### config.mk
export PLATFORM = ihp-sg13g2
export DESIGN_NAME = mem_arbiter
export DESIGN_NICKNAME = d
export VERILOG_FILES = /design/src/rtl/mem_arb_pkg.sv /design/src/rtl/mem_arb_pick.sv /design/src/rtl/mem_arbiter.sv
export SDC_FILE = /design/constraint.sdc
export NUM_CORES = 1
export LEC_CHECK = 0
export BUFFER_PORTS_ARGS = -buffer_cell sg13g2_buf_2
export CAP_MARGIN = 20
export CELL_PAD_IN_SITES_DETAIL_PLACEMENT = 1
export CELL_PAD_IN_SITES_GLOBAL_PLACEMENT = 2
export CORE_AREA = 18 18 459 462
export DETAILED_ROUTE_END_ITERATION = 8
export DIE_AREA = 0 0 477 480
export GPL_ROUTABILITY_DRIVEN = 1
export HOLD_SLACK_MARGIN = 0.1
export PLACE_DENSITY = 0.81
export REMOVE_ABC_BUFFERS = 1
export SYNTH_ARGS = -nofsm -noshare
export SYNTH_HDL_FRONTEND = slang
export SYNTH_SLANG_ARGS = --single-unit
### constraint.sdc
create_clock -name clk -period 1.68 [get_ports clk]
set_input_delay 0.168 -clock clk [delete_from_list [all_inputs] [get_ports clk]]
set_output_delay 0.168 -clock clk [all_outputs]
set_load 0.005 [all_outputs]
### src/rtl/mem_arb_pkg.sv
// Shared types and constants for the main-memory line arbiter.
// Optional feature: MEM_ARB_RR_EN selects round-robin arbitration
// (fixed priority with D winning ties otherwise).
package mem_arb_pkg;

  // Byte offset bits within a 32-byte cache line.
  localparam int LINE_OFS_W = 5;

  // Encoding of the 1-bit "last winner" register used by round-robin.
  localparam logic LAST_I = 1'b0;
  localparam logic LAST_D = 1'b1;

  typedef enum logic [1:0] {
    IDLE = 2'd0,
    BUSY = 2'd1,
    DONE = 2'd2
  } state_e;

  typedef enum logic [1:0] {
    NONE = 2'd0,
    I    = 2'd1,
    D    = 2'd2
  } owner_e;

endpackage

### src/rtl/mem_arb_pick.sv
// Winner select between the I-side and D-side line requests.
// With MEM_ARB_RR_EN defined, a 1-bit last_q register remembers the
// previous winner and a tie goes to the other side (first tie goes to I).
// Without it, D always wins a tie.
module mem_arb_pick
  import mem_arb_pkg::*;
(
`ifdef MEM_ARB_RR_EN
  input  logic clk,
  input  logic rst_n,
  input  logic update,
`endif
  input  logic i_req,
  input  logic d_req,
  output logic pick_d
);

`ifdef MEM_ARB_RR_EN
  logic last_q;

  // Remember which side won the most recent grant.
  always_ff @(posedge clk or negedge rst_n) begin
    if (!rst_n) begin
      last_q <= LAST_D;
    end else if (update) begin
      last_q <= pick_d ? LAST_D : LAST_I;
    end
  end

  // D wins when it is alone, or on a tie when I won last time.
  always_comb begin
    pick_d = d_req && (!i_req || (last_q == LAST_I));
  end
`else
  // D wins whenever it requests; I only wins when D is quiet.
  always_comb begin
    pick_d = d_req;
  end
`endif

endmodule

### src/rtl/mem_arbiter.sv
// Shares the single main-memory line port between the I-cache miss path
// and the D-cache fill/write-back path, one 256-bit line at a time.
// Optional feature: MEM_ARB_RR_EN (round-robin instead of D-priority).
//
// Handshake: requesters hold req until their 1-cycle ready pulse; memory
// sees mem_req held (with stable we/addr/wdata) until it returns a
// 1-cycle mem_ready_in, whose mem_rdata_in is captured that same cycle.
// A dead DONE cycle after every completion keeps a not-yet-dropped req
// from being granted twice.
module mem_arbiter
  import mem_arb_pkg::*;
#(
  parameter int ADDR_W = 32,
  parameter int LINE_W = 256
) (
  input  logic              clk,
  input  logic              rst_n,
  input  logic              i_req_in,
  input  logic [ADDR_W-1:0] i_addr_in,
  output logic [LINE_W-1:0] i_rdata_out,
  output logic              i_ready_out,
  input  logic              d_req_in,
  input  logic              d_we_in,
  input  logic [ADDR_W-1:0] d_addr_in,
  input  logic [LINE_W-1:0] d_wdata_in,
  output logic [LINE_W-1:0] d_rdata_out,
  output logic              d_ready_out,
  output logic              mem_req_out,
  output logic              mem_we_out,
  output logic [ADDR_W-1:0] mem_addr_out,
  output logic [LINE_W-1:0] mem_wdata_out,
  input  logic [LINE_W-1:0] mem_rdata_in,
  input  logic              mem_ready_in,
  output state_e            state_dbg
);

  localparam logic [ADDR_W-1:0] OFS_MASK = ADDR_W'((1 << LINE_OFS_W) - 1);

  state_e            state_q;
  state_e            state_d;
  owner_e            owner_q;
  logic              grant;
  logic              complete;
  logic              pick_d;
  logic [ADDR_W-1:0] sel_addr;
  logic              we_q;
  logic [ADDR_W-1:0] addr_q;
  logic [LINE_W-1:0] wdata_q;
  logic [LINE_W-1:0] i_rdata_q;
  logic [LINE_W-1:0] d_rdata_q;
  logic              i_ready_q;
  logic              d_ready_q;

  mem_arb_pick u_pick (
`ifdef MEM_ARB_RR_EN
    .clk    (clk),
    .rst_n  (rst_n),
    .update (grant),
`endif
    .i_req  (i_req_in),
    .d_req  (d_req_in),
    .pick_d (pick_d)
  );

  // Address of whichever side is about to win.
  always_comb begin
    sel_addr = pick_d ? d_addr_in : i_addr_in;
  end

  // Next-state: grant from IDLE, finish on mem_ready in BUSY, one dead cycle.
  always_comb begin
    state_d  = state_q;
    grant    = 1'b0;
    complete = 1'b0;
    case (state_q)
      IDLE: begin
        if (i_req_in || d_req_in) begin
          grant   = 1'b1;
          state_d = BUSY;
        end
      end
      BUSY: begin
        if (mem_ready_in) begin
          complete = 1'b1;
          state_d  = DONE;
        end
      end
      DONE: begin
        state_d = IDLE;
      end
      default: begin
        state_d = IDLE;
      end
    endcase
  end

  // State register.
  always_ff @(posedge clk or negedge rst_n) begin
    if (!rst_n) begin
      state_q <= IDLE;
    end else begin
      state_q <= state_d;
    end
  end

  // Capture the winning request; held unchanged for the whole transaction.
  always_ff @(posedge clk or negedge rst_n) begin
    if (!rst_n) begin
      owner_q <= NONE;
      we_q    <= 1'b0;
      addr_q  <= '0;
      wdata_q <= '0;
    end else if (grant) begin
      owner_q <= pick_d ? D : I;
      we_q    <= pick_d && d_we_in;
      addr_q  <= sel_addr & ~OFS_MASK;
      wdata_q <= pick_d ? d_wdata_in : '0;
    end else if (state_q == DONE) begin
      owner_q <= NONE;
    end
  end

  // Route the returned line and a 1-cycle ready pulse to the owner only.
  always_ff @(posedge clk or negedge rst_n) begin
    if (!rst_n) begin
      i_ready_q <= 1'b0;
      d_ready_q <= 1'b0;
      i_rdata_q <= '0;
      d_rdata_q <= '0;
    end else begin
      i_ready_q <= complete && (owner_q == I);
      d_ready_q <= complete && (owner_q == D);
      if (complete && (owner_q == I)) begin
        i_rdata_q <= mem_rdata_in;
      end
      if (complete && (owner_q == D)) begin
        d_rdata_q <= mem_rdata_in;
      end
    end
  end

  assign mem_req_out   = (state_q == BUSY);
  assign mem_we_out    = we_q;
  assign mem_addr_out  = addr_q;
  assign mem_wdata_out = wdata_q;
  assign i_rdata_out   = i_rdata_q;
  assign d_rdata_out   = d_rdata_q;
  assign i_ready_out   = i_ready_q;
  assign d_ready_out   = d_ready_q;
  assign state_dbg     = state_q;

endmodule

### ihp-sg13g2_excerpts/config.mk
# From ihp-sg13g2/config.mk (excerpt)
# A value set with ?= is a default, which the design's own settings replace.
export DONT_USE_CELLS += \
sg13g2_lgcp_1 \
sg13g2_sighold \
sg13g2_slgcp_1 \
sg13g2_dfrbp_2
export MIN_ROUTING_LAYER    ?= Metal2
export MAX_ROUTING_LAYER    ?= Metal5
### ihp-sg13g2_excerpts/tech.lef
# From ihp-sg13g2/lef/sg13g2_tech.lef (excerpt)
LAYER Metal2
  TYPE ROUTING ;
  DIRECTION VERTICAL ;
  PITCH 0.48 ;
  WIDTH 0.20 ;
END Metal2
LAYER Metal3
  TYPE ROUTING ;
  DIRECTION HORIZONTAL ;
  PITCH 0.42 ;
  WIDTH 0.20 ;
END Metal3
LAYER Metal4
  TYPE ROUTING ;
  DIRECTION VERTICAL ;
  PITCH 0.48 ;
  WIDTH 0.20 ;
END Metal4
LAYER Metal5
  TYPE ROUTING ;
  DIRECTION HORIZONTAL ;
  PITCH 0.42 ;
  WIDTH 0.20 ;
END Metal5
# From ihp-sg13g2/lef/sg13g2_stdcell.lef (excerpt)
SITE CoreSite
  CLASS CORE ;
  SIZE 0.48 BY 3.78 ;
END CoreSite
### ihp-sg13g2_excerpts/setRC.tcl
# From ihp-sg13g2/setRC.tcl (excerpt)
# Resistance in kohm and capacitance in pF, per um of wire. Final timing uses extracted values instead.
set_layer_rc -layer Metal2 -resistance 2.53519E-03 -capacitance 1.69121E-04
set_layer_rc -layer Metal3 -resistance 1.54329E-03 -capacitance 1.82832E-04
set_layer_rc -layer Metal4 -resistance 6.31424E-04 -capacitance 1.66454E-04
set_layer_rc -layer Metal5 -resistance 6.84051E-04 -capacitance 8.57431E-05
set_wire_rc -signal -resistance 2.07259E-03 -capacitance 1.73072E-04
set_wire_rc -clock -resistance 2.48603E-03 -capacitance 1.44812E-04
### ihp-sg13g2_excerpts/cells.lib
/* An excerpt, not the whole library; the values are those that the flow read. It holds, for a
   selection of cell families, the type with the most total area after synthesis of the first run.
   Some cells of the worst setup path after synthesis of the first run are included. Some of that
   path's arcs have their delay table, in full. Further tables are examples, with their first few
   index points only. Other cells, attributes and tables are omitted. */
/* ihp-sg13g2/lib/sg13g2_stdcell_typ_1p20V_25C.lib */
library (sg13g2_stdcell_typ_1p20V_25C) {
  delay_model : table_lookup;
  capacitive_load_unit (1,pf);
  leakage_power_unit : "1pW";
  time_unit : "1ns";
  voltage_unit : "1V";
  input_threshold_pct_fall : 50;
  input_threshold_pct_rise : 50;
  nom_temperature : 25;
  nom_voltage : 1.2;
  output_threshold_pct_fall : 50;
  output_threshold_pct_rise : 50;
  slew_lower_threshold_pct_fall : 20;
  slew_lower_threshold_pct_rise : 20;
  slew_upper_threshold_pct_fall : 80;
  slew_upper_threshold_pct_rise : 80;
  operating_conditions (sg13g2_stdcell_typ_1p20V_25C) {
    process : 1;
    temperature : 25;
    voltage : 1.2;
  }
  lu_table_template (TIMING_DELAY_7x7ds1) {
    variable_1 : input_net_transition;
    variable_2 : total_output_net_capacitance;
  }
  power_lut_template (passive_POWER_7x1ds1) {
    variable_1 : input_transition_time;
  }
  cell (sg13g2_buf_16) {
    area : 45.36;
    pin (X) {
      direction : "output";
      function : "A";
      max_capacitance : 4.8;
      timing () {
        related_pin : "A";
        timing_sense : positive_unate;
        timing_type : combinational;
        cell_rise (TIMING_DELAY_7x7ds1) {
          index_1 ("0.0186, 0.0966, 0.174, 0.3294, 0.6408, 1.263, 2.5074");
          index_2 ("0.001, 0.3744, 0.624, 1.0368, 1.728, 2.88, 4.8");
          values ( \
            "0.0559696, 0.129942, 0.174003, 0.246122, 0.366899, 0.567565, 0.901839", \
            "0.09361, 0.168776, 0.212744, 0.284899, 0.405533, 0.606663, 0.940961", \
            "0.118026, 0.195208, 0.238981, 0.311206, 0.431669, 0.632459, 0.966917", \
            "0.153532, 0.234971, 0.278392, 0.350112, 0.470125, 0.670778, 1.00496", \
            "0.20233, 0.294003, 0.336776, 0.408536, 0.527923, 0.72739, 1.06152", \
            "0.267844, 0.375442, 0.419163, 0.490642, 0.60992, 0.808407, 1.14129", \
            "0.357741, 0.487835, 0.534002, 0.609052, 0.728364, 0.926306, 1.25873" \
          );
        }
      }
    }
    pin (A) {
      direction : "input";
      capacitance : 0.0170499;
      rise_capacitance : 0.0173358;
      fall_capacitance : 0.016764;
    }
  }
  cell (sg13g2_dfrbpq_1) {
    area : 48.9888;
    cell_leakage_power : 510.516;
    pin (Q) {
      direction : "output";
      function : "IQ";
      max_capacitance : 0.3;
    }
    pin (CLK) {
      direction : "input";
      capacitance : 0.00276968;
      rise_capacitance : 0.00296935;
      fall_capacitance : 0.00253673;
      internal_power () {
        rise_power (passive_POWER_7x1ds1) {
          index_1 ("0.0186, 0.0966, 0.174");
          values ( \
            "0.0110468, 0.0106605, 0.0106869" \
          );
        }
      }
    }
    pin (D) {
      direction : "input";
      capacitance : 0.00141962;
      rise_capacitance : 0.00140953;
      fall_capacitance : 0.00142972;
    }
    pin (RESET_B) {
      direction : "input";
      capacitance : 0.00508666;
      rise_capacitance : 0.00509659;
      fall_capacitance : 0.00507838;
    }
    ff (IQ,IQN) {
      clear : "RESET_B'";
      clocked_on : "CLK";
      next_state : "D";
    }
  }
  cell (sg13g2_mux2_1) {
    area : 18.144;
    cell_leakage_power : 246.339;
    pin (X) {
      direction : "output";
      function : "(!S*A0)+(S*A1)";
      max_capacitance : 0.3;
    }
    pin (A0) {
      direction : "input";
      capacitance : 0.00278055;
      rise_capacitance : 0.00282301;
      fall_capacitance : 0.00273808;
    }
    pin (A1) {
      direction : "input";
      capacitance : 0.00288461;
      rise_capacitance : 0.0029269;
      fall_capacitance : 0.00284232;
    }
    pin (S) {
      direction : "input";
      capacitance : 0.00505031;
      rise_capacitance : 0.00509659;
      fall_capacitance : 0.00500403;
    }
  }
  cell (sg13g2_nand3_1) {
    area : 9.072;
    cell_leakage_power : 87.1848;
    pin (Y) {
      direction : "output";
      function : "!(A*B*C)";
      max_capacitance : 0.3;
    }
    pin (A) {
      direction : "input";
      capacitance : 0.00287977;
      rise_capacitance : 0.00291574;
      fall_capacitance : 0.0028438;
    }
    pin (B) {
      direction : "input";
      capacitance : 0.00300949;
      rise_capacitance : 0.00311491;
      fall_capacitance : 0.00290407;
    }
    pin (C) {
      direction : "input";
      capacitance : 0.00297917;
      rise_capacitance : 0.00310025;
      fall_capacitance : 0.00285809;
    }
  }
  cell (sg13g2_nand3b_1) {
    area : 12.7008;
    pin (Y) {
      direction : "output";
      function : "!(!A_N*B*C)";
      max_capacitance : 0.3;
      timing () {
        related_pin : "C";
        timing_sense : negative_unate;
        timing_type : combinational;
        cell_fall (TIMING_DELAY_7x7ds1) {
          index_1 ("0.0186, 0.0966, 0.174, 0.3294, 0.6408, 1.263, 2.5074");
          index_2 ("0.001, 0.0234, 0.039, 0.0648, 0.108, 0.18, 0.3");
          values ( \
            "0.0602347, 0.196311, 0.289526, 0.443685, 0.701302, 1.13078, 1.84671", \
            "0.0852217, 0.226951, 0.320666, 0.475036, 0.733121, 1.16292, 1.87931", \
            "0.10193, 0.253028, 0.347963, 0.502714, 0.761096, 1.19073, 1.90678", \
            "0.125252, 0.297875, 0.3982, 0.556315, 0.81563, 1.24579, 1.96327", \
            "0.156048, 0.372453, 0.48493, 0.655241, 0.923731, 1.35708, 2.07363", \
            "0.194118, 0.488339, 0.623842, 0.820704, 1.115, 1.57035, 2.29791", \
            "0.252543, 0.653643, 0.835225, 1.07949, 1.42691, 1.93549, 2.71271" \
          );
        }
      }
    }
    pin (A_N) {
      direction : "input";
      capacitance : 0.00222256;
      rise_capacitance : 0.00225252;
      fall_capacitance : 0.00219259;
    }
    pin (B) {
      direction : "input";
      capacitance : 0.00297309;
      rise_capacitance : 0.00307879;
      fall_capacitance : 0.00286738;
    }
    pin (C) {
      direction : "input";
      capacitance : 0.00298984;
      rise_capacitance : 0.00311115;
      fall_capacitance : 0.00286853;
    }
  }
  cell (sg13g2_o21ai_1) {
    area : 9.072;
    cell_leakage_power : 126.64;
    pin (Y) {
      direction : "output";
      function : "!((A1+A2)*B1)";
      max_capacitance : 0.3;
    }
    pin (A1) {
      direction : "input";
      capacitance : 0.00337155;
      rise_capacitance : 0.00346418;
      fall_capacitance : 0.00327892;
    }
    pin (A2) {
      direction : "input";
      capacitance : 0.0033406;
      rise_capacitance : 0.00352754;
      fall_capacitance : 0.00315366;
    }
    pin (B1) {
      direction : "input";
      capacitance : 0.00320963;
      rise_capacitance : 0.00329962;
      fall_capacitance : 0.00311964;
    }
  }
}
# ---- Word level (Yosys, flattened, before mapping)
# Cells that the tools add are included.
dict set report word_totals {
  out_inout_bits 806
  inputBits 582
  register_bits 802
  wordCells 34
}
dict set report classes {
  eq_ne 6
  mux 12
  n_reduce_logical 7
}
# cell count
set op_table {}
lappend op_table {{$mux W256} 1}
lappend op_table {{$mux W32} 1}
lappend op_table {{$mux W2} 5}
lappend op_table {{$eq A2 B1 Y1 const B} 2}
lappend op_table {{$eq A2 B2 Y1 const B} 2}
lappend op_table {{$mux W1} 4}
lappend op_table {{$pmux W2 S2} 1}
lappend op_table {{$logic_and A1 B1 Y1} 3}
lappend op_table {{$logic_not A2 Y1} 1}
lappend op_table {{$ne A2 B1 Y1 const B} 1}
lappend op_table {{$ne A2 B2 Y1 const B} 1}
lappend op_table {{$reduce_and A2 Y1} 1}
lappend op_table {{$reduce_bool A2 Y1} 1}
lappend op_table {{$logic_or A1 B1 Y1} 1}

# ---- Longest topological paths before layout
# Gate-level depths: netlist of the first run.
dict set report logic_depth {
  depth_word 4
  depth_mapped 9
  mapped_depth_nobuf 3
}

# ---- Hierarchy
# A second synthesis of the first run with hierarchy kept.
dict set report hier_totals {
  hier_cells 2031
  area_unflattened_um2 58472.7
}
# mod instances seq_area_each_um2 cells_per_inst area_per_inst_um2
set modules_own_cells {}
lappend modules_own_cells {mem_arbiter 1 39289.0 2030 58465.4}
lappend modules_own_cells {mem_arb_pick 1 0.0 1 7.3}

# ---- Least setup slack after synthesis of the first run
# No wires, ideal clock.
dict set report synth_path {
  path_kind {flip-flop to flip-flop}
  from {register state_q[0], in the netlist state_dbg[0]}
  to {register d_rdata_q[136], in the netlist d_rdata_out[136]}
  path_slack_ns 0.557
  arrival_time_ns 1.001
  path_buffers 5
  stages_incl_launch_ff 9
  path_cell_list {dfrbpq_1 -> buf_4 -> nand3b_1 -> buf_1 -> nor3_2 -> buf_8 -> buf_16 -> buf_8 -> mux2_1}
}
dict set report synth_via {
  elab_chain_cells 3
}
# element line
set synth_rtl {}
lappend synth_rtl {{from (decl)} mem_arbiter.sv:39} ;# state_e state_q;
lappend synth_rtl {{from (signal assigned)} mem_arbiter.sv:102} ;# state_q <= state_d;
lappend synth_rtl {{$eq A2 B1 Y1} mem_arbiter.sv:75} ;# case (state_q)
lappend synth_rtl {{$mux W1} mem_arbiter.sv:75}
lappend synth_rtl {{$logic_and A1 B1 Y1} mem_arbiter.sv:136} ;# if (complete && (owner_q == D)) begin
lappend synth_rtl {{to (signal assigned)} mem_arbiter.sv:137} ;# d_rdata_q <= mem_rdata_in;
lappend synth_rtl {{to (decl)} mem_arbiter.sv:50} ;# logic [LINE_W-1:0] d_rdata_q;
# Every way passes these cells.
# A chain may end at the register's enable or synchronous reset.

# ---- Worst setup path after layout of the first run
dict set report layout_path {
  from {input d_req_in}
  to {register addr_q[11], in the netlist mem_addr_out[11]}
}
dict set report layout_via {
  elab_chain_cells 3
  word_cells_on_any_way 4
  classes_between {3 x mux; 1 x reduce/logical}
}
# element line
set layout_rtl {}
lappend layout_rtl {{from (decl)} mem_arbiter.sv:22} ;# input logic d_req_in,
lappend layout_rtl {{$logic_or A1 B1 Y1} mem_arbiter.sv:77} ;# if (i_req_in || d_req_in) begin
lappend layout_rtl {{$mux W1} mem_arbiter.sv:77}
lappend layout_rtl {{$mux W1} mem_arbiter.sv:75}
lappend layout_rtl {{to (signal assigned)} mem_arbiter.sv:116} ;# addr_q <= sel_addr & ~OFS_MASK;
lappend layout_rtl {{to (decl)} mem_arbiter.sv:47} ;# logic [ADDR_W-1:0] addr_q;
# Parallel ways exist; a longest one is shown, timed or not.

# ---- Cells and area after synthesis of the first run, for the excerpt's cell types
# lib_cell count area_um2
set synth_cells_by_type {}
lappend synth_cells_by_type {dfrbpq_1 802 39289.0}
lappend synth_cells_by_type {mux2_1 566 10269.5}
lappend synth_cells_by_type {o21ai_1 260 2358.7}
lappend synth_cells_by_type {nand3_1 257 2331.5}
lappend synth_cells_by_type {buf_16 2 90.7}
lappend synth_cells_by_type {nand3b_1 1 12.7}
lappend synth_cells_by_type {{types not in the excerpt (14)} 433 3881.0}
lappend synth_cells_by_type {{all cells} 2321 58233.1}

# ---- Slew, load and delay along the worst setup path after synthesis of the first run
# No wires, ideal clock.
dict set report synth_path_start {
  path_kind {flip-flop to flip-flop}
  launch_clk_at_ns 0.0000
}
# lib_cell pins edges in_slew_ns load_pF arc_delay_ns
set synth_arcs {}
lappend synth_arcs {dfrbpq_1 {CLK to Q} {rise to rise} 0.0000 0.0089 0.1702}
lappend synth_arcs {buf_4 {A to X} {rise to rise} 0.0473 0.0154 0.0981}
lappend synth_arcs {nand3b_1 {C to Y} {rise to fall} 0.0340 0.0022 0.0727}
lappend synth_arcs {buf_1 {A to X} {fall to fall} 0.0475 0.0136 0.0962}
lappend synth_arcs {nor3_2 {C to Y} {fall to rise} 0.0518 0.0126 0.1092}
lappend synth_arcs {buf_8 {A to X} {rise to rise} 0.1178 0.0869 0.1348}
lappend synth_arcs {buf_16 {A to X} {rise to rise} 0.0590 0.0697 0.0892}
lappend synth_arcs {buf_8 {A to X} {rise to rise} 0.0328 0.0510 0.0824}
lappend synth_arcs {mux2_1 {S to X} {rise to fall} 0.0391 0.0014 0.1486}
dict set report synth_capture {
  arrival_time_ns 1.0014
  required_time_ns 1.5583
  path_slack_ns 0.5569
}

==> results of run 1 <==
[layer usage]
metal / vias to the layer above / track usage, % / routed length [um]
Metal5: - / 0 / 273
Metal4: 36 / 1.10 / 15800
Metal3: 1287 / 18.8 / 98300
Metal2: 15400 / 32.7 / 132000
Metal1: 13400 / - / -
[how the worst max path moves through the flow]
stage | endpoint | depth (start not counted) | slack [ns] | start
6_report | mem_addr_out[11]$_DFFE_PN0P_ | 8 | -0.14 | d_req_in
5_1_grt | mem_wdata_out[213]$_DFFE_PN0P_ | 7 | -0.06 | state_dbg[1]$_DFFE_PN0P_
4_1_cts | d_rdata_out[64]$_DFFE_PN0P_ | 6 | 0.11 | state_dbg[0]$_DFFE_PN0P_
3_5_place_dp | mem_wdata_out[222]$_DFFE_PN0P_ | 8 | 0.12 | d_req_in
3_3_place_gp | mem_wdata_out[222]$_DFFE_PN0P_ | 8 | 0.13 | d_req_in
2_1_floorplan | mem_addr_out[10]$_DFFE_PN0P_ | 3 | -10.81 | state_dbg[1]$_DFFE_PN0P_
[sequential cells by signal, indices dropped and copies added (netlist names)]
register and cells:
state_dbg 2, i_rdata_out 256, i_ready_out 1, d_rdata_out 256, mem_wdata_out 256, mem_addr_out 27
mem_we_out 1, d_ready_out 1, owner_q 2
[area by class of cell]
class                           instances  area (sq um)  area share (%)
Sequential cell                       802         39300            44.2
Timing Repair Buffer                 2445         27200            30.5
Multi-Input combinational cell       1095         15100            17.0
Clock buffer                          130          5900            6.63
Inverter                              262          1430            1.60
Antenna cell                            9          49.0          0.0551
Tie cell                                5          36.3          0.0408
[worst register-to-register path, stage delays in order (launching register included)]
cell      delay, ns
dfrbpq_1       0.23
nor2_1         0.11
buf_2          0.23
buf_1          0.24
buf_1          0.20
buf_1          0.19
nand3_1        0.19
o21ai_1        0.13
[repair_timing]
action                                 4_1_cts  5_1_grt
endpoints found under the hold margin      800      114
hold buffers                               568      102
resized for setup                            0        1
setup buffers                                0        0
setup endpoints to repair                    0        2
[power by group]
group	internal [mW]	switching [mW]	total, mW
registers	38.1	3.65	41.8
logic	11.0	11.1	22.1
clock network	11.2	6.05	17.3
total	60.3	20.8	81.2
[cell families (layout without fill, tap and decap cells)]
group,after synthesis,in the layout
other,1,14
and+or+nand+nor,268,268
muxes,566,566
DFF,802,802
AOI/OAI and AO/OA,261,261
buffers and inverters,423,2837
[cell usage in the layout, fill, tap and decap left out, drive strengths merged]
cell / instances
a22oi: 1
and2: 1
antennanp: 9
buf: 1905
dfrbpq: 802
dlygate4sd3: 670
inv: 262
mux2: 566
nand2: 1
nand3: 257
nand3b: 1
nor2: 3
nor2b: 1
nor3: 3
o21ai: 260
or2: 1
tielo: 5
[through the flow]
stage	setup slack (ns)	power (mW)	hold slack, ns	area (sq um)
5_1_grt	-0.0623	83.7	0.0669	88900
3_3_place_gp	0.129	61.1	0.287	72100
3_5_place_dp	0.116	61.6	0.289	72100
4_1_cts	0.106	79.7	0.139	87200
2_1_floorplan	-10.81	45.6	0.265	55800
6_report	-0.140	81.2	0.295	88900
==> results.md, run 1 <==
Timing:
- The count of final max-slew check failures is 0.
- The number of max-fanout violations in the final report is 1.
- The normalized max-slew margin is 85.9%.
- The worst clock skew on the final layout is 0.0528 ns.
- At the pin with the least slew margin, the transition time is 0.353 ns.
- Derived from the worst setup path, the maximum achievable clock frequency is 550 MHz.
- After routing, the total negative slack on setup checks comes to -0.450 ns.
- The worst path uses 108% of the clock period.
- The smallest setup slack after layout is -0.140 ns.
- Setup violations remaining at the end of the flow were counted as 5.
- The number of failing hold endpoints at the final stage is 0.
- The minimum clock period after layout is 1.82 ns.

Worst setup path:
- On the critical path the largest part of the delay comes from buffers and inverters.
- The cell repeated most along the worst path is buf_1.
- The worst setup path is launched from a primary input.
- Data arrives at the worst endpoint at 2.10 ns.
- The worst flop-to-flop path endpoint is mem_wdata_out[32]$_DFFE_PN0P_.
- The critical-path maximum fanout is 7.
- In this design, the stage delay of the slowest critical-path cell is 0.40 ns.
- Counting cells, the worst reg-to-reg path comes to 7.
- At the worst endpoint, the required time is 1.96 ns.
- Walking the worst path, the cells encountered are dlygate4sd3_1 -> buf_2 -> buf_1 -> buf_1 -> buf_1 -> mux2_1 -> dlygate4sd3_1 -> mux2_1.
- The number of buffer and inverter stages on the critical path is 6.
- Among all stages on the critical path, the largest delay is contributed by dlygate4sd3_1.
- The worst setup path is of the in -> reg kind.
- The kind of end point of the critical path is a flop.
- The origin of the critical flop-to-flop path is state_dbg[1]$_DFFE_PN0P_.
- For flop-to-flop paths, the worst setup slack is 0.05 ns.

Min path:
- For hold timing, the worst endpoint is mem_wdata_out[155]$_DFFE_PN0P_.
- In this run the most critical hold path is launched from mem_wdata_out[155]$_DFFE_PN0P_.
- The type of the worst min-delay path is reg -> reg.
- The number of instances on the worst hold path is 2.

Place:
- Summed over all nets, the half-perimeter wirelength after detailed placement is 182000 um.
- The number of buffer cells added on primary ports is 1372.
- The final RePlAce weighted congestion is 0.701.
- In this run, placement finished with an instance count of 3939.

Final layout:
- Fill cells in the final layout number 12300.
- Once layout is complete, the utilization of the core stands at 45.6%.
- Cells with a size suffix above 1 make up 33.8% of the layout.
- The final cell count without fillers is 4748.
- The count of nets after finishing is 5311.
- The layout overhead on the synthesized area is 52.7%.

Status:
- The final reports fail on max-fanout violations, negative setup slack.
- The run finished, with violations left.

Clock tree:
- The buffer levels on the longest clock path is 3.
- The tree is rooted in a buf_16.
- In this run, CTS created clock tree buffers numbering 118.
- The number of clock sinks seen by CTS is 802.
- The clock transition at the registers of the reported paths is 0.03 ns.
- Clock latency on the worst-skew pair, taken at its later pin, is 0.40 ns.
- The CTS tree is built.
- The number of levels in the clock H-tree is 4.

Logic synthesis:
- The post-synthesis cell type count is 20.
- After Yosys synthesis, and, or, nand and nor cells account for 4.19% of the synthesized area.
- Summing the areas of all xor and xnor instances in the mapped netlist gives 0% of the synthesized area.
- The biggest area consumer among synthesized cells is dfrbpq_1.
- The fraction of the mapped netlist area in compound gates is 4.07%.
- The flip-flop and latch count after synthesis is 802.
- Each instance of the synthesized netlist takes up on average 25.1 sq um.
- The leading register cell type out of synthesis is dfrbpq_1.
- After synthesis, the most frequently instantiated cells are dfrbpq_1, mux2_1, inv_1, o21ai_1, nand3_1.
- Multiplexer cells account for 17.6% of the synthesized area.
- The combinational family with the most area after synthesis is multiplexers.
- The synthesized area is 58200 sq um.
- The share of synthesized area in the top cell type comes to 67.5%.
- Yosys attributes the largest share of cell area to dfrbpq_1, mux2_1, o21ai_1.
- The sequential cell area fraction in the yosys report is 67.5%.
- In the post-synthesis netlist, the cell with the most instances is dfrbpq_1.
- For this run, the number of Yosys warnings is 1.
- In the synthesized netlist, the number of instances is 2321.

Floorplanning:
- The count of standard-cell rows is 117.
- The design received a total of 0 well taps at floorplan.
- The number of top-level design ports is 1388.
- The total area inside the core boundary comes to 195000 sq um.
- From bottom edge to top edge, the die measures 480 um.
- The die area is 229000 sq um.
- The initial cell density of the core is 29.9%.
- The die width is 477 um.

Global routing:
- The largest net degree at the start of global routing is 17.
- The global router's overall resource usage is 12.8%.
- The number of antenna violations at the first check in global routing is 19.
- The global-route wire length before repair is 312000 um.
- For this run the aggregate overflow at the end of global routing stands at 0.
- The via count of the first global-routing pass is 29900.

Routing:
- The total via count after detailed routing is 30100.
- The number of remaining DRC errors is 0.
- The pre-antenna-repair detailed-routing pass consisted of 5 iterations.
- The detailed-route vias per instance is 6.34.
- The residual antenna-violating net count after detailed routing is 0.
- The violation count after the first detailed-routing iteration is 2608.
- The average detailed-routed wire length per instance is 52.0 um.
- The total wire length is 247000 um.

Pwr:
- Across the VDD grid, the largest voltage drop is 17.7 mV.
- The power per standard cell area is 912 nW/um^2.
- Summed over all cells, the static leakage comes to 7030 nW.

Job:
- Across the run, the number of max-cap violations was 0.
(Power assumes the default switching activity.)
==> run 2, diff against run 1 <==
--- a/config.mk
+++ b/config.mk
@@ -5,16 +5,17 @@
 export SDC_FILE = /design/constraint.sdc
 export NUM_CORES = 1
 export LEC_CHECK = 0
+export ABC_AREA = 1
 export BUFFER_PORTS_ARGS = -buffer_cell sg13g2_buf_2
 export CAP_MARGIN = 20
 export CELL_PAD_IN_SITES_DETAIL_PLACEMENT = 1
 export CELL_PAD_IN_SITES_GLOBAL_PLACEMENT = 2
-export CORE_AREA = 18 18 459 462
+export CORE_MARGIN = 20
+export CORE_UTILIZATION = 37
 export DETAILED_ROUTE_END_ITERATION = 8
-export DIE_AREA = 0 0 477 480
 export GPL_ROUTABILITY_DRIVEN = 1
 export HOLD_SLACK_MARGIN = 0.1
-export PLACE_DENSITY = 0.81
+export PLACE_DENSITY = 0.95
 export REMOVE_ABC_BUFFERS = 1
 export SYNTH_ARGS = -nofsm -noshare
 export SYNTH_HDL_FRONTEND = slang
==> run 2 against run 1 <==
The flow finishes with violations (max-fanout violations). Cell area rose by 14%. Combinational power rose by 41%. Sequential cell count did not move. Setup slack improved by 0.15 ns. Highest routed layer unchanged.
==> results.md, run 2 <==
Worst setup path:
- STA classifies the critical path startpoint as a flop.
- The cell family with the largest share of critical-path delay is buffers and inverters.
- The delay of the slowest cell on the worst path is 0.26 ns (-0.14 ns).
- The critical path data arrival time is 1.88 ns (-0.22 ns).
- The number of buffer and inverter stages on the critical path came to 6 (unchanged).
- The cell with the biggest individual delay on the critical path is buf_1.
- The origin of the critical flop-to-flop path is state_dbg[1]$_DFFE_PN0P_.
- The source of the critical timing path is state_dbg[1]$_DFFE_PN0P_.
- Counting stages on the worst path, the most repeated cell is buf_1.
- Traced cell by cell, the critical path runs through buf_1 -> nor3_2 -> buf_8 -> buf_8 -> buf_2 -> buf_1 -> buf_1 -> nand2_1 -> o21ai_1.
- The critical path class is reg -> reg.
- The critical-path maximum fanout came to 8 (+1).
- The required time of the critical path was 1.90 ns (-0.06 ns).
- The kind of end point of the critical path is a flop.

Final layout:
- The final cell count without fillers is 6491 (+37%).
- The fraction of layout instances using a drive strength above 1 was 45.0% (+11 points).
- The count of nets after finishing is 7053 (+33%).
- The count of filler cells inserted in the layout is 13200 (+7.1%).
- The layout overhead on the synthesized area is 36.1%.
- The most frequent standard cell in the layout excluding fill and tap cells is buf_2.
- In the layout the commonest cells are buf_2, inv_1, dfrbpq_1.
- The final standard cell area without fillers is 101000 sq um (+14%).
- The final core utilization was 51.1% (+5.5 points).

Job:
- The number of maximum-capacitance violations is 0 (unchanged).

Clock tree:
- The tree is rooted in a buf_16.
- The number of levels in the clock H-tree was 4 (unchanged).
- TritonCTS built the clock tree.
- The number of clock sinks seen by CTS was 802 (unchanged).
- The clock transition at the registers of the reported paths is 0.03 ns (about the same).
- The number of buffers added by the clock tree synthesis step is 118 (unchanged).
- The latest clock arrival within the worst-skew pair is 0.38 ns (-0.02 ns).
- The buffer levels on the longest clock path is 3 (unchanged).

Logic synthesis:
- The number of warning messages in the yosys log is 1 (unchanged).
- The synthesized area is 74500 sq um (+28%).
- The post-synthesis cell type count is 20 (unchanged).
- By count the netlist is led by dfrbpq_1, inv_1, nor3_2, nor2_2, nor2b_2.
- The biggest area consumer among synthesized cells is dfrbpq_1.
- The leading register cell type out of synthesis is dfrbpq_1.
- The average cell area after synthesis is 18.3 sq um (-27%).
- The sequential cell area fraction in the yosys report is 52.8% (-15 points).
- Sorting the synthesized cells by area gives the leading types as dfrbpq_1, nor3_2, nor2b_2.
- The synthesized netlist cell count is 4061 (+75%).
- The share of the synthesized area in the top cell type was 52.8% (-15 points).
- The flip-flop and latch count after synthesis came to 802 (unchanged).

Timing:
- The slew at the pin closest to its max-slew limit was 0.391 ns (+0.0378 ns).
- The final worst-path cycle share is 99.1% (-9.2 points).
- The post-route worst hold slack is 0.274 ns (-0.0203 ns).
- The setup TNS came to 0 ns (+0.450 ns).
- The count of final max-slew check failures is 0 (unchanged).
- The normalized max-slew margin is 84.4% (-1.5 points).
- The achievable clock frequency is 600 MHz (+9.3%).
- Setup repair after global routing left no endpoint under its margin.
- The minimum clock period after layout is 1.67 ns (-0.154 ns).
- The number of failing hold endpoints at the final stage is 0 (unchanged).
- The number of failing setup endpoints in the final timing report is 0 (-5).
- The worst clock skew on the final layout is 0.0160 ns (-0.0368 ns).
- The number of max-fanout violations in the final report came to 1 (unchanged).
- The smallest setup slack after layout is 0.0146 ns (+0.154 ns).

Place:
- The detailed placer's ending HPWL came to 219000 um (+20%).
- The total placed cells including tap cells was 5776 (+47%).
- The final RePlAce weighted congestion was 0.646 (-7.8%).
- The minimum setup slack after placement is 0.0301 ns (-0.0861 ns).
- The number of buffer cells added on primary ports is 1372 (unchanged).
- The post-detailed-placement cell area is 86000 sq um (+19%).

Routing:
- The violation count after the first detailed-routing iteration is 4151 (+59%).
- The average detailed-routed wire length per instance is 49.0 um (-5.6%).
- The number of detailed-route iterations in the first pass is 5 (unchanged).
- The total wire length is 318000 um (+29%).
- The total via count after detailed routing is 41300 (+37%).
- The detailed-route vias per instance is 6.36 (+0.24%).
- The number of remaining DRC errors is 0 (unchanged).
- The residual antenna-violating net count after detailed routing was 0 (unchanged).

Floorplanning:
- The die area came to 239000 sq um (+4.3%).
- The count of standard-cell rows is 117 (unchanged).
- The well-tap cell count is 0 (unchanged).
- The initial cell density of the core is 37.6% (+7.7 points).
- The chip height is 489 um (+1.8%).
- The die width was 489 um (+2.4%).
- The placeable core area is 198000 sq um (+1.7%).
- The number of top-level design ports is 1388 (unchanged).

Status:
- The flow ran to the end, but the final reports show violations.
- The checks that failed: max-fanout violations.

Pwr:
- The peak supply drop was 37.4 mV (+110%).
- The post-layout total power was 90.1 mW (+11%).
- The power per standard cell area is 889 nW/um^2 (-2.5%).
- The standby leakage power came to 6220 nW (-11%).

Global routing:
- The global router's overall resource usage is 16.0% (+3.2 points).
- The global-route wire length before repair is 411000 um (+32%).
- The via count of the first global-routing pass is 40500 (+36%).
- The total grt overflow came to 0 (unchanged).
- The largest net degree at the start of global routing is 17 (unchanged).
- The number of antenna violations at the first check in global routing was 21 (+2).

Min path:
- In this run the worst hold path is classified as in -> async.
run 2: what timing repair did:
item | in CTS | in global routing
resized for setup | 0 | 2
hold endpoints to repair | 799 | 0
hold buffers | 571 | 0
endpoints found under the setup margin | 0 | 13
setup buffers | 0 | 4
run 2: kinds of logic after synthesis:
group / Yosys count / share of synthesized area (%)
AOI/OAI and AO/OA: 286 / 3.48
other: 1 / 0.00975
buffers and inverters: 1054 / 14.6
and+or+nand+nor: 1918 / 29.1
DFF: 802 / 52.8
run 2: area by class of cell:
| type | count | area (sq um) | share of cell area, % |
|---|---|---|---|
| sequential | 802 | 39300 | 38.8 |
| clock inverter | 1 | 5.44 | 0.00537 |
| multi-input combinational | 2204 | 24300 | 24.0 |
| clock buffer | 130 | 5900 | 5.82 |
| timing repair buffer | 2535 | 27400 | 27.0 |
| antenna | 9 | 49.0 | 0.0483 |
| tie | 5 | 36.3 | 0.0358 |
| inverter | 805 | 4390 | 4.34 |
run 2: worst paths after layout:
path	to	slack, ns	cells after the start
max reg2reg	mem_wdata_out[221]$_DFFE_PN0P_	0.01	9
max in group asynchronous	mem_wdata_out[108]$_DFFE_PN0P_	0.66	6
min	mem_addr_out[6]$_DFFE_PN0P_	0.27	2
max	mem_wdata_out[221]$_DFFE_PN0P_	0.01	9
min in group clk	mem_addr_out[21]$_DFFE_PN0P_	0.29	2
min reg2reg	mem_addr_out[21]$_DFFE_PN0P_	0.29	2
run 2: power by group:
| part | internal, mW | switching [mW] |
|---|---|---|
| combinational | 13.0 | 18.2 |
| clock | 11.2 | 6.68 |
| sequential | 37.1 | 3.92 |
| total | 61.3 | 28.8 |
run 2: routing by layer:
layer,GRT usage [%],routed length (um),share of wire (%)
Metal5,0.197,1470,0.46
Metal4,3.12,33200,10
Metal3,23.9,132000,41
Metal2,38.4,152000,48
==> run 3, diff against run 2 <==
--- a/config.mk
+++ b/config.mk
@@ -5,17 +5,16 @@
 export SDC_FILE = /design/constraint.sdc
 export NUM_CORES = 1
 export LEC_CHECK = 0
-export ABC_AREA = 1
 export BUFFER_PORTS_ARGS = -buffer_cell sg13g2_buf_2
 export CAP_MARGIN = 20
 export CELL_PAD_IN_SITES_DETAIL_PLACEMENT = 1
 export CELL_PAD_IN_SITES_GLOBAL_PLACEMENT = 2
-export CORE_MARGIN = 20
-export CORE_UTILIZATION = 37
+export CORE_AREA = 20 20 448 451
 export DETAILED_ROUTE_END_ITERATION = 8
+export DIE_AREA = 0 0 468 471
 export GPL_ROUTABILITY_DRIVEN = 1
 export HOLD_SLACK_MARGIN = 0.1
-export PLACE_DENSITY = 0.95
+export PLACE_DENSITY = 0.85
 export REMOVE_ABC_BUFFERS = 1
 export SYNTH_ARGS = -nofsm -noshare
 export SYNTH_HDL_FRONTEND = slang
==> constraint.sdc (replaced) <==
create_clock -name clk -period 1.68 [get_ports clk]
set_input_delay 0.504 -clock clk [delete_from_list [all_inputs] [get_ports clk]]
set_output_delay 0.504 -clock clk [all_outputs]
set_load 0.005 [all_outputs]
==> run 3 against run 2 <==
The run still ends with max-fanout violations unresolved. Combinational power fell by 33%. Sequential power increased by 1%. Non-clock buffer count is 671 lower. Critical path type unchanged. Largest cell class unchanged. Highest routed layer unchanged.
==> results.md, run 3 (same netlist as run 1, synthesis figures left out) <==
Worst setup path:
- The critical path data arrival time is 1.76 ns (-0.12 ns).
- The required time of the critical path is 1.92 ns (+0.02 ns).
- The critical-path maximum fanout is 8 (unchanged).
- The delay of the slowest cell on the worst path came to 0.24 ns (-0.02 ns).
- The largest individual stage delay along the critical path comes from the cell dfrbpq_1.
- The category of the worst setup path launch point is a flop.
- The worst setup path is captured at a flop.
- Traced cell by cell, the critical path runs through nand3b_1 -> nor3_2 -> buf_8 -> buf_8 -> buf_1 -> buf_1 -> mux2_1.
- The cell family with the largest share of critical-path delay is buffers and inverters.
- The setup path with the least slack is of type reg -> reg.
- The number of buffer and inverter stages on the critical path is 4 (-2).

Timing:
- The slew at the pin closest to its max-slew limit is 0.270 ns (-0.120 ns).
- Setup repair after global routing left no endpoint under its margin.
- The setup TNS came to 0 ns (unchanged).
- The minimum clock period after layout is 1.52 ns (-0.141 ns).
- The normalized max-slew margin is 89.2% (+4.8 points).
- The final worst-path cycle share is 90.7% (-8.4 points).
- The number of max-fanout violations in the final report was 1 (unchanged).
- The achievable clock frequency was 656 MHz (+9.2%).
- The worst clock skew on the final layout is 0.0426 ns (+0.0266 ns).
- The number of failing hold endpoints at the final stage was 0 (unchanged).
- The number of failing setup endpoints in the final timing report came to 0 (unchanged).
- The count of final max-slew check failures is 0 (unchanged).

Global routing:
- The total grt overflow is 0 (unchanged).
- The global router's overall resource usage is 12.2% (-3.8 points).
- The number of antenna violations at the first check in global routing was 10 (-52%).
- The global-route wire length before repair is 284000 um (-31%).
- The via count of the first global-routing pass is 26700 (-34%).
- The largest net degree at the start of global routing is 17 (unchanged).

Clock tree:
- The number of clock sinks seen by CTS came to 802 (unchanged).
- TritonCTS built the clock tree.
- The cell sitting at the root of the clock tree is a buf_16.
- The number of levels in the clock H-tree is 4 (unchanged).
- The number of buffers added by the clock tree synthesis step is 118 (unchanged).
- The clock transition at the registers of the reported paths is 0.03 ns (about the same).
- The buffer levels on the longest clock path was 3 (unchanged).
- The latest clock arrival within the worst-skew pair came to 0.38 ns (about the same).

Floorplanning:
- The initial cell density of the core is 31.9% (-5.7 points).
- The well-tap cell count is 0 (unchanged).
- The number of top-level design ports was 1388 (unchanged).
- The die area was 220000 sq um (-7.7%).
- The count of standard-cell rows is 113 (-3.4%).
- The die width is 468 um (-4.2%).
- The placeable core area came to 183000 sq um (-7.9%).
- The chip height is 471 um (-3.6%).

Routing:
- The total via count after detailed routing is 26000 (-37%).
- The average detailed-routed wire length per instance is 52.0 um (+6.1%).
- The violation count after the first detailed-routing iteration is 1735 (-58%).
- The total wire length is 216000 um (-32%).
- The detailed-route vias per instance came to 6.25 (-1.7%).
- The number of detailed-route iterations in the first pass is 5 (unchanged).
- The residual antenna-violating net count after detailed routing is 0 (unchanged).
- The number of remaining DRC errors is 0 (unchanged).

Final layout:
- The fraction of layout instances using a drive strength above 1 came to 40.8% (-4.2 points).
- The layout overhead on the synthesized area is 37.2%.
- In the layout the commonest cells are buf_2, dfrbpq_1, mux2_1.
- The count of nets after finishing is 4730 (-33%).
- The library cell used most frequently in the layout, excluding fill and tap cells, is buf_2.
- The final core utilization is 43.7% (-7.4 points).

Pwr:
- The power per standard cell area is 993 nW/um^2 (+12%).
- The post-layout total power is 79.3 mW (-12%).
- The peak supply drop came to 13.6 mV (-64%).
- The standby leakage power is 6760 nW (+8.6%).

Place:
- The final RePlAce weighted congestion is 0.692 (+7.0%).
- The number of buffer cells added on primary ports is 1372 (unchanged).
- The detailed placer's ending HPWL came to 186000 um (-15%).

Status:
- The checks that failed: max-fanout violations.
- The flow ran to the end, but the final reports show violations.

Job:
- The number of maximum-capacitance violations is 0 (unchanged).

Min path:
- The type of the worst min-delay path is in -> reg.
run 3: changes by cell type in the layout (fill, tap and decap cells not counted), sizes merged, moves of 137 or more:
cell         before   now
nor3            513     3
buf            2094  1957
mux2              0   566
nor2b           515     1
dlygate4sd3     571    37
nand2           371     1
nand3             1   257
inv             806   262
nor2            517     3
run 3: through the flow:
step / hold WS [ns] / setup slack [ns] / instances / area, sq um
6_report: 0.292 / 0.156 / 4159 / 79900
5_1_grt: 0.100 / 0.00512 / 4159 / 79900
4_1_cts: 0.204 / 0.0268 / 4121 / 79300
3_5_place_dp: 0.288 / -0.266 / 3991 / 73400
3_3_place_gp: 0.287 / -0.00841 / 3979 / 73300
2_1_floorplan: 0.284 / -10.81 / 2164 / 55800
run 3: worst reg2reg max path: stages, from the launching register on:
cell	delay, ns
dfrbpq_1	0.24
nand3b_1	0.18
nor3_2	0.15
buf_8	0.13
buf_8	0.08
buf_1	0.20
buf_1	0.24
mux2_1	0.21
run 3: repair_timing:
action                     in CTS  in global routing
hold buffers                    0                 37
hold endpoints to repair        0                 37
setup buffers                   0                  0
setup endpoints to repair       0                 12
resized for setup               0                  2
run 3: cell type report:
cell class | instances | area, sq um
flip-flops and latches | 802 | 39300
diodes | 1 | 5.44
inverters | 262 | 1430
fillers | 11700 | 103000
clock buffers | 130 | 5900
multi-input cells | 1095 | 15100
tie cells | 5 | 36.3
repair buffers | 1864 | 18100
run 3: per-layer routing:
| layer | wire [um] | global-route usage, % |
|---|---|---|
| Metal2 | 117000 | 30.6 |
| Metal3 | 93700 | 19.1 |
| Metal4 | 5940 | 0.271 |
| Metal5 | 63 | 0 |
run 3: report_power, final:
| group | internal [mW] | switching, mW | total, mW |
|---|---|---|---|
| Clock | 11.2 | 5.85 | 17.1 |
| Sequential | 38.1 | 3.41 | 41.5 |
| Combinational | 10.5 | 10.2 | 20.8 |
run 3: final timing paths:
check / endpoint / slack (ns) / cells past startpoint / start
min in group asynchronous: mem_wdata_out[50]$_DFFE_PN0P_ / 0.55 / 2 / rst_n
max: d_rdata_out[176]$_DFFE_PN0P_ / 0.16 / 7 / state_dbg[0]$_DFFE_PN0P_
max in group asynchronous: d_rdata_out[204]$_DFFE_PN0P_ / 0.59 / 6 / rst_n
max reg2reg: d_rdata_out[176]$_DFFE_PN0P_ / 0.16 / 7 / state_dbg[0]$_DFFE_PN0P_
min reg2reg: mem_wdata_out[60]$_DFFE_PN0P_ / 0.29 / 2 / mem_wdata_out[60]$_DFFE_PN0P_
min: mem_wdata_out[32]$_DFFE_PN0P_ / 0.29 / 3 / d_wdata_in[32]
